$ cat src/rtl/i2d_core_pkg.sv
// Shared core types for the fetch/decode boundary.
//   ifq_entry_t       : one fetched instruction (PC plus instruction word)
//   IFQ_DEPTH_DEFAULT : default instruction fetch queue depth
package i2d_core_pkg;

  localparam int unsigned IFQ_DEPTH_DEFAULT = 4;
  localparam int unsigned XLEN              = 32;

  typedef struct packed {
    logic [XLEN-1:0] pc;
    logic [XLEN-1:0] instr;
  } ifq_entry_t;

  localparam int unsigned IFQ_ENTRY_W = $bits(ifq_entry_t);

endpackage

$ cat src/rtl/i2d_sync_fifo.sv
// Generic synchronous FIFO with an in-order read port and a synchronous clear.
//   clk, rst : clock and synchronous active-high reset
//   clear    : empties the FIFO on the next edge, overriding wr_en/rd_en
//   wr_en    : write wr_data at the tail (caller guarantees not full)
//   rd_en    : drop the head entry (caller guarantees not empty)
//   rd_data  : head entry, read combinationally
//   count    : current occupancy, 0..DEPTH
module i2d_sync_fifo #(
  parameter int unsigned WIDTH = 64,
  parameter int unsigned DEPTH = 4
) (
  input  logic                     clk,
  input  logic                     rst,
  input  logic                     clear,
  input  logic                     wr_en,
  input  logic [WIDTH-1:0]         wr_data,
  input  logic                     rd_en,
  output logic [WIDTH-1:0]         rd_data,
  output logic [$clog2(DEPTH):0]   count
);

  localparam int unsigned PTR_W = $clog2(DEPTH);
  localparam int unsigned CNT_W = PTR_W + 1;

  logic [WIDTH-1:0] mem_q [DEPTH];
  logic [PTR_W-1:0] wr_ptr_q, wr_ptr_d;
  logic [PTR_W-1:0] rd_ptr_q, rd_ptr_d;
  logic [CNT_W-1:0] count_q, count_d;

  // Pointer/count next state; DEPTH is a power of two so pointers wrap naturally.
  always_comb begin
    wr_ptr_d = wr_ptr_q;
    rd_ptr_d = rd_ptr_q;
    count_d  = count_q;
    if (clear) begin
      wr_ptr_d = '0;
      rd_ptr_d = '0;
      count_d  = '0;
    end else begin
      if (wr_en) wr_ptr_d = wr_ptr_q + PTR_W'(1);
      if (rd_en) rd_ptr_d = rd_ptr_q + PTR_W'(1);
      count_d = count_q + CNT_W'(wr_en) - CNT_W'(rd_en);
    end
  end

  // Storage is reset so the head read never propagates X.
  always_ff @(posedge clk) begin
    if (rst) begin
      wr_ptr_q <= '0;
      rd_ptr_q <= '0;
      count_q  <= '0;
      for (int i = 0; i < int'(DEPTH); i++) mem_q[i] <= '0;
    end else begin
      wr_ptr_q <= wr_ptr_d;
      rd_ptr_q <= rd_ptr_d;
      count_q  <= count_d;
      if (wr_en && !clear) mem_q[wr_ptr_q] <= wr_data;
    end
  end

  assign rd_data = mem_q[rd_ptr_q];
  assign count   = count_q;

endmodule

$ cat src/rtl/core_ifq.sv
// Instruction fetch queue between fetch and decode.
//   clk, rst           : clock and synchronous active-high reset
//   if_pc, if_instr    : completed fetch payload, valid when if_busy=0
//   if_busy            : fetch not complete this cycle
//   if_halt            : queue full, fetch must stall
//   flush              : redirect; drops queue contents and this cycle's fetch
//   id_valid/id_ready  : decode handshake on the head entry
//   id_pc, id_instr    : head entry payload
//   ifq_count          : current occupancy
module core_ifq
  import i2d_core_pkg::*;
#(
  parameter int unsigned DEPTH = IFQ_DEPTH_DEFAULT
) (
  input  logic                   clk,
  input  logic                   rst,
  input  logic [31:0]            if_pc,
  input  logic [31:0]            if_instr,
  input  logic                   if_busy,
  output logic                   if_halt,
  input  logic                   flush,
  output logic                   id_valid,
  output logic [31:0]            id_pc,
  output logic [31:0]            id_instr,
  input  logic                   id_ready,
  output logic [$clog2(DEPTH):0] ifq_count
);

  localparam int unsigned CNT_W = $clog2(DEPTH) + 1;

  ifq_entry_t       wr_entry;
  ifq_entry_t       rd_entry;
  logic [CNT_W-1:0] count;
  logic             full_c;
  logic             push_c;
  logic             pop_c;

  // Status comes only from registered occupancy, so halt has no path from id_ready/if_busy.
  assign full_c   = (count == CNT_W'(DEPTH));
  assign id_valid = (count != '0);
  assign if_halt  = full_c;

  // A fetch arriving while full is dropped; flush overrides both sides.
  assign push_c = !if_busy && !flush && !full_c;
  assign pop_c  = id_valid && id_ready && !flush;

  assign wr_entry.pc    = if_pc;
  assign wr_entry.instr = if_instr;

  i2d_sync_fifo #(
    .WIDTH (IFQ_ENTRY_W),
    .DEPTH (DEPTH)
  ) u_fifo (
    .clk     (clk),
    .rst     (rst),
    .clear   (flush),
    .wr_en   (push_c),
    .wr_data (wr_entry),
    .rd_en   (pop_c),
    .rd_data (rd_entry),
    .count   (count)
  );

  assign id_pc     = rd_entry.pc;
  assign id_instr  = rd_entry.instr;
  assign ifq_count = count;

endmodule

$ cat config.mk
export PLATFORM = ihp-sg13g2
export DESIGN_NAME = core_ifq
export DESIGN_NICKNAME = d
export VERILOG_FILES = /design/src/rtl/i2d_core_pkg.sv /design/src/rtl/i2d_sync_fifo.sv /design/src/rtl/core_ifq.sv
export SDC_FILE = /design/constraint.sdc
export NUM_CORES = 1
export LEC_CHECK = 0
export BUFFER_PORTS_ARGS = -buffer_cell sg13g2_buf_2
export CORE_ASPECT_RATIO = 0.5
export CORE_UTILIZATION = 53
export DETAILED_ROUTE_END_ITERATION = 7
export MAX_ROUTING_LAYER = Metal4
export PLACE_DENSITY = 0.73
export SLEW_MARGIN = 30
export SYNTH_ARGS = -nofsm -noshare
export SYNTH_HDL_FRONTEND = slang
export SYNTH_HIERARCHICAL = 1
export SYNTH_SLANG_ARGS = --single-unit
$ cat constraint.sdc
create_clock -name clk -period 1.4 [get_ports clk]
set_input_delay 0.14 -clock clk [delete_from_list [all_inputs] [get_ports clk]]
set_output_delay 0.14 -clock clk [all_outputs]
set_load 0.005 [all_outputs]
==> reports/qor.csv, run 1 <==
stage;metric;value;unit
outcome;status;completed;
clock_tree;CTS tree;done;
route;Via-to-Cell Ratio;6.09;
setup_path;WP data arrival;1.19;ns
timing;fmax;0.750;GHz
placed_design;port buffer count;137;
clock_tree;H-Tree Depth;3;
clock_tree;TritonCTS buffer count;43;
placed_design;Final Wtd Congestion;0.600;
timing;period utilization;95.2;%
setup_path;worst setup path end;id_instr[18];
power;Leakage Power;1.11;uW
timing;worst-case clock skew;0.00694;ns
global_routing;first-pass GRT wire length;78700;microns
logic_synthesis;Syn Area/Cell;20.9;sq um
logic_synthesis;Post-synth top cells;dfrbpq_1 (265), inv_1 (164), nand4_1 (162), o21ai_1 (162), mux2_1 (97);
logic_synthesis;synth top area cells;dfrbpq_1 (53%), mux4_1 (9.9%), nand4_1 (7.2%);
route;Routed wire per std cell;29.3;microns
global_routing;Tot GR Track Use;14.5;%
route;DR vias;10404;
setup_path;kind of critical path;reg2out;
setup_path;reg-to-reg startpoint;u_fifo/wr_ptr_q[0];
logic_synthesis;Post-Syn Area;24600;sq um
timing;pins over their fanout limit;0;
route;Metal3 wire length;20700;microns
route;final wirelength;50100;microns
route;Metal4 routed WL;1670;microns
setup_path;CP Launch Type;flip-flop;
logic_synthesis;Primary FF master, synth;dfrbpq_1;
route;Routed Antenna Nets;0;
finish;share of cells above drive strength 1;16.1;%
floorplanning;CORE AREA;44800;sq um
timing;final setup fails;0;
timing;RSZ-0062 raised after global routing;no;
floorplanning;die width;339;microns
logic_synthesis;Post-Syn Instances;1172;
setup_path;worst reg2reg path depth;6;
placed_design;placed insts;1656;
timing;max_slew headroom;87.3;%
setup_path;Crit Path Max Fanout;7;
global_routing;grt total ovfl;0;
timing;post-route setup TNS;0;ns
setup_path;CP Data Required Time;1.26;ns
route;DR DRC count;0;
clock_tree;CTS Hold Bufs;0;
finish;fin cells;1707;
global_routing;vias in the first global route;11085;
floorplanning;initial core utilization;54.8;%
power;Pwr Density;628;nW/um^2
clock_tree;clk slew on worst S/H paths;0.02;ns
finish;fin util;67.5;%
finish;Layout area overhead;23.2;%
floorplanning;full die area;63500;sq um
logic_synthesis;post-synth top area cell;dfrbpq_1;
timing;final slew viol count;0;
route;DRT iter0 DRCs;520;
global_routing;initial antenna violation count;0;
floorplanning;# rows;39;
logic_synthesis;top-count cell post-synth;dfrbpq_1;
logic_synthesis;Distinct cells, synth;30;
logic_synthesis;sequential fraction of the synthesis area;52.9;%
power;Final Total Pwr;19000;uW
placed_design;Post-DP HPWL;37700;microns
clock_tree;clock tree root buffer cell;buf_16;
logic_synthesis;Synth warnings;4;
finish;Layout Nets;1770;
clock_tree;CTS max path bufs;3;
power;Max VDD drop;9570;uV
floorplanning;Die Ht;187;microns
flow_run;max_cap viols;0;
timing;Slew @ Worst Pin;0.319;ns
floorplanning;tapcell count;0;
timing;final hold violations;0;
route;DRT Pass-1 Iters;4;
clock_tree;number of sinks on the clock net;265;
finish;Ant. Diodes;0;
logic_synthesis;#FFs+latches synth;265;
finish;Final Instance Area;30200;sq um
logic_synthesis;share of the synthesized area in the top cell type;52.9;%
clock_tree;Worst-Skew Late Latency;0.27;ns
global_routing;largest net degree at the start of global routing;9;
setup_path;Worst R2R End;u_fifo/mem_q[0][58];
setup_path;FF-to-FF setup slack;0.08;ns
hold_path;HP Class;in2reg;
floorplanning;I/O Pins;138;
timing;Final min period;1.33;ns
setup_path;CP Capture Type;primary output;
route;DRT Metal2 WL;27800;microns
placed_design;Cell Area, Placed;27900;sq um
[logic make-up after synthesis]
| kind of cell | Yosys count | share of synthesized area (%) |
|---|---|---|
| buf+inv | 286 | 10.7 |
| simple gates | 285 | 12.7 |
| flops | 265 | 52.9 |
| compound gates | 168 | 6.30 |
| mux | 161 | 17.1 |
| xor+xnor | 6 | 0.355 |
| other cells | 1 | 0.0296 |
[metrics by stage]
step / setup slack (ns) / hold slack [ns]
floorplan: 0.193 / 0.245
global placement: 0.00784 / 0.288
detailed placement: 0.000387 / 0.290
CTS: 0.0192 / 0.0290
global route: 0.000389 / 0.0356
finish: 0.0672 / 0.0723
[cell type report]
| class | instances | area (sq um) |
|---|---|---|
| clock buffer | 50 | 2270 |
| clock inverter | 1 | 5.44 |
| fill | 2048 | 14500 |
| inverter | 165 | 900 |
| multi-input combinational | 620 | 8940 |
| sequential | 265 | 13000 |
| tie | 265 | 1920 |
| timing repair buffer | 341 | 3220 |
[registers in the layout (all words and copies together), names as in the netlist, named ones only]
register,cells
u_fifo/mem_q,256
u_fifo/count,3
u_fifo/wr_ptr_q,2
u_fifo/rd_ptr_q,2
[cells in the final DEF, fill, tap and decap left out, drive strengths merged, types with 5 or more instances in the layout]
cell type,count
mux2,97
inv,166
mux4,64
and2,5
nor2,12
and3,64
tiehi,265
o21ai,162
dfrbpq,265
nand4,162
buf,391
nor2b,34
[critical path: stages (launching register included)]
cell and delay [ns]:
dfrbpq_2 0.25, buf_8 0.13, buf_2 0.15, mux4_1 0.29
buf_2 0.10
[routing by layer]
| layer | global-route usage (%) | vias up | part of all wire, % |
|---|---|---|---|
| Metal1 | - | 5258 | - |
| Metal2 | 27.3 | 4849 | 55 |
| Metal3 | 15.5 | 297 | 41 |
| Metal4 | 0.251 | 0 | 3.3 |
| Metal5 | - | - | 0 |
[how the worst min path moves through the flow]
| stage | startpoint | endpoint | cells past startpoint |
|---|---|---|---|
| after floorplan | if_pc[21] | u_fifo/mem_q[1][53] | 2 |
| after global placement | u_fifo/mem_q[2][28] | u_fifo/mem_q[2][28] | 2 |
| after detailed placement | u_fifo/mem_q[0][11] | u_fifo/mem_q[0][11] | 2 |
| after CTS | if_pc[24] | u_fifo/mem_q[0][56] | 3 |
| after global routing | if_pc[17] | u_fifo/mem_q[0][49] | 3 |
| final | if_pc[2] | u_fifo/mem_q[0][34] | 3 |
[report_power, final]
| group | total (uW) | internal, uW | switching, uW |
|---|---|---|---|
| combinational | 938 | 380 | 558 |
| sequential | 10500 | 10400 | 40.7 |
| clock | 7600 | 5190 | 2400 |
| total | 19000 | 16000 | 3000 |
[repair_timing]
action | in CTS | in global routing
resized for setup | 4 | 13
setup buffers | 0 | 0
pin swaps | 0 | 1
endpoints found under the setup margin | 54 | 34
Power figures use the tool's default switching activity.
==> inputs of run 2 (changes only) <==
CTS_BUF_LIST = sg13g2_buf_4 sg13g2_buf_8   (was unset)
SLEW_MARGIN = 20   (was 30)
==> run 2 against run 1 <==
Die area did not move. Final cell count unchanged. Register-to-register slack hardly changed. Wire length shrank 2.1%. Clock skew rose by 0.0041 ns. Utilization shrank 2.4 points. Via count is 1.1% lower. Hold slack got worse by 0.031 ns. Combinational power shrank 0.5%. Sequential power about the same. Sequential cell count unchanged. Critical path type unchanged. Critical endpoint is now id_instr[17]. Largest power group unchanged.
==> reports/qor.csv, run 2 (synthesis gave the netlist of run 1 again) <==
stage;metric;value;unit;change
outcome;status;completed;;
route;DRT Pass-1 Iters;4;;unchanged
power;Pwr Density;546;nW/um^2;-13%
setup_path;WP data arrival;1.18;ns;about the same
route;Routed wire per std cell;28.7;microns;-2.1%
global_routing;Tot GR Track Use;14.2;%;-0.31 points
power;switching power total;2570;uW;-14%
placed_design;port buffer count;137;;unchanged
timing;fmax;0.759;GHz;+1.2%
finish;Top reg by flops;u_fifo/mem_q;;
timing;Slew @ Worst Pin;0.325;ns;+0.00607 ns
clock_tree;CTS tree;done;;
power;Final Total Pwr;15900;uW;-16%
floorplanning;initial core utilization;54.8;%;unchanged
power;Internal;13400;uW;-16%
setup_path;CP Capture Type;primary output;;
route;Metal4 routed WL;1390;microns;-17%
setup_path;CP Launch Type;flip-flop;;
timing;final setup fails;0;;unchanged
timing;post-layout worst setup margin;0.0828;ns;+0.0156 ns
finish;Layout area overhead;18.9;%;
finish;max reg flops;256;;unchanged
power;sw frac;16.1;%;+0.31 points
global_routing;largest net degree at the start of global routing;9;;unchanged
finish;Ant. Diodes;0;;unchanged
placed_design;placed insts;1656;;unchanged
route;Routed Antenna Nets;0;;unchanged
timing;Final min period;1.32;ns;-0.0156 ns
timing;max_slew headroom;87.0;%;-0.24 points
finish;commonest non-fill, non-tap cell in the layout;tiehi;;
floorplanning;Die Ht;187;microns;unchanged
clock_tree;number of sinks on the clock net;265;;unchanged
power;Max VDD drop;6670;uV;-30%
floorplanning;# rows;39;;unchanged
clock_tree;Worst-Skew Late Latency;0.30;ns;+0.03 ns
finish;most frequent cells in the layout;tiehi (265), dfrbpq_1 (263), buf_2 (178);;
global_routing;grt total ovfl;0;;unchanged
clock_tree;clk slew on worst S/H paths;0.03;ns;about the same
clock_tree;postcts setup bufs;0;;unchanged
route;DRT Metal2 WL;27100;microns;-2.5%
power;Seq pwr share;65.5;%;+10 points
placed_design;Post-DP HPWL;37700;microns;unchanged
timing;pins over their fanout limit;0;;unchanged
route;Metal3 wire length;20600;microns;-0.32%
flow_run;max_cap viols;0;;unchanged
clock_tree;CTS max path bufs;3;;unchanged
route;top sig layer;Metal4;;
route;DR vias;10286;;-1.1%
floorplanning;die width;339;microns;unchanged
hold_path;Hold Path Cell Cnt;3;;unchanged
route;Via-to-Cell Ratio;6.03;;-1.1%
finish;fin cells;1707;;unchanged
setup_path;Top delay family on crit path;buffers and inverters;;
setup_path;Critical-path top delay cell;mux4_1;;
setup_path;Buf/Inv on CP;3;;unchanged
route;DR DRC count;0;;unchanged
power;Leakage Power;1.14;uW;+2.2%
clock_tree;TritonCTS buffer count;43;;unchanged
setup_path;crit-path cells;buf_8 > buf_4 > mux4_1 > buf_2;;
setup_path;worst reg2reg path depth;5;;-1
global_routing;initial antenna violation count;0;;unchanged
global_routing;first-pass GRT wire length;77300;microns;-1.8%
floorplanning;full die area;63500;sq um;unchanged
floorplanning;tapcell count;0;;unchanged
setup_path;Crit Path Max Fanout;7;;unchanged
finish;Layout Nets;1770;;unchanged
clock_tree;H-Tree Depth;3;;unchanged
timing;RSZ-0062 raised after global routing;yes;;
hold_path;HP Class;in2reg;;
finish;share of cells above drive strength 1;16.1;%;-0.059 points
global_routing;vias in the first global route;10988;;-0.88%
floorplanning;CORE AREA;44800;sq um;unchanged
timing;period utilization;94.1;%;-1.1 points
timing;final slew viol count;0;;unchanged
power;clock share of power;28.7;%;-11 points
placed_design;dpl ws;0.000387;ns;unchanged
timing;worst-case clock skew;0.0110;ns;+0.00406 ns
clock_tree;clock tree root buffer cell;buf_8;;
route;final wirelength;49100;microns;-2.1%
floorplanning;I/O Pins;138;;unchanged
timing;final hold violations;0;;unchanged
setup_path;Worst path depth;4;;unchanged
power;Comb pwr share;5.9;%;+1.0 points
setup_path;critical path's largest stage delay;0.26;ns;-0.03 ns
setup_path;kind of critical path;reg2out;;
setup_path;CP Data Required Time;1.26;ns;about the same
route;DRT iter0 DRCs;529;;+1.7%
placed_design;Final Wtd Congestion;0.600;;unchanged
-- run 2: changes by cell type in the layout (fill, tap and decap cells not counted), sizes merged --
cell and delta:
buf -1, inv +1
-- run 2: cell type report --
class                      instances  area (sq um)
clock buffer                      49          1160
sequential                       265         13000
inverter                         165           900
tie                              265          1920
timing repair buffer             341          3260
multi-input combinational        620          8940
fill                            2176         15600
clock inverter                     2          23.6
-- run 2: worst reg2reg max path, stage delays in order (launching register included) --
cell      delay [ns]
dfrbpq_1        0.21
nor2b_2         0.22
buf_1           0.23
buf_1           0.23
nand4_1         0.20
o21ai_1         0.07
-- run 2: metal layers --
metal   vias up  global-route usage, %
Metal1     5270                      -
Metal2     4772                   26.4
Metal3      244                   15.5
Metal4        0                  0.230
Metal5        -                      -
-- run 2: worst paths after layout --
path | from | endpoint | slack [ns]
worst min register to register | u_fifo/mem_q[1][7] | u_fifo/mem_q[1][7] | 0.30
worst max-delay path | flip-flop | id_instr[17] | 0.08
worst max register to register | u_fifo/wr_ptr_q[0] | u_fifo/mem_q[1][2] | 0.09
worst min-delay path | if_pc[2] | u_fifo/mem_q[2][34] | 0.04
-- run 2: power by group through the flow --
stage               clock, uW  combinational (uW)  sequential [uW]
floorplan                   0                 602            10500
global placement            0                 890            10500
detailed placement          0                 907            10500
CTS                      4610                 914            10400
global route             4890                1020            10400
finish                   4570                 933            10400
-- run 2: through the flow --
step                      area [sq um]  setup TNS, ns  utilization [%]  hold WS (ns)
after floorplan                  26500              0                -         0.245
after global placement           27900              0             62.3         0.288
after detailed placement         27900              0             62.3         0.290
after CTS                        29100              0             65.0        0.0122
after global routing             29200       -0.00541             65.2       0.00948
final                            29200              0             65.2        0.0417
-- run 2: repair_timing --
item	CTS	global route
pin swaps	0	0
endpoints found under the setup margin	55	63
resized for setup	5	18
hold buffers	0	0
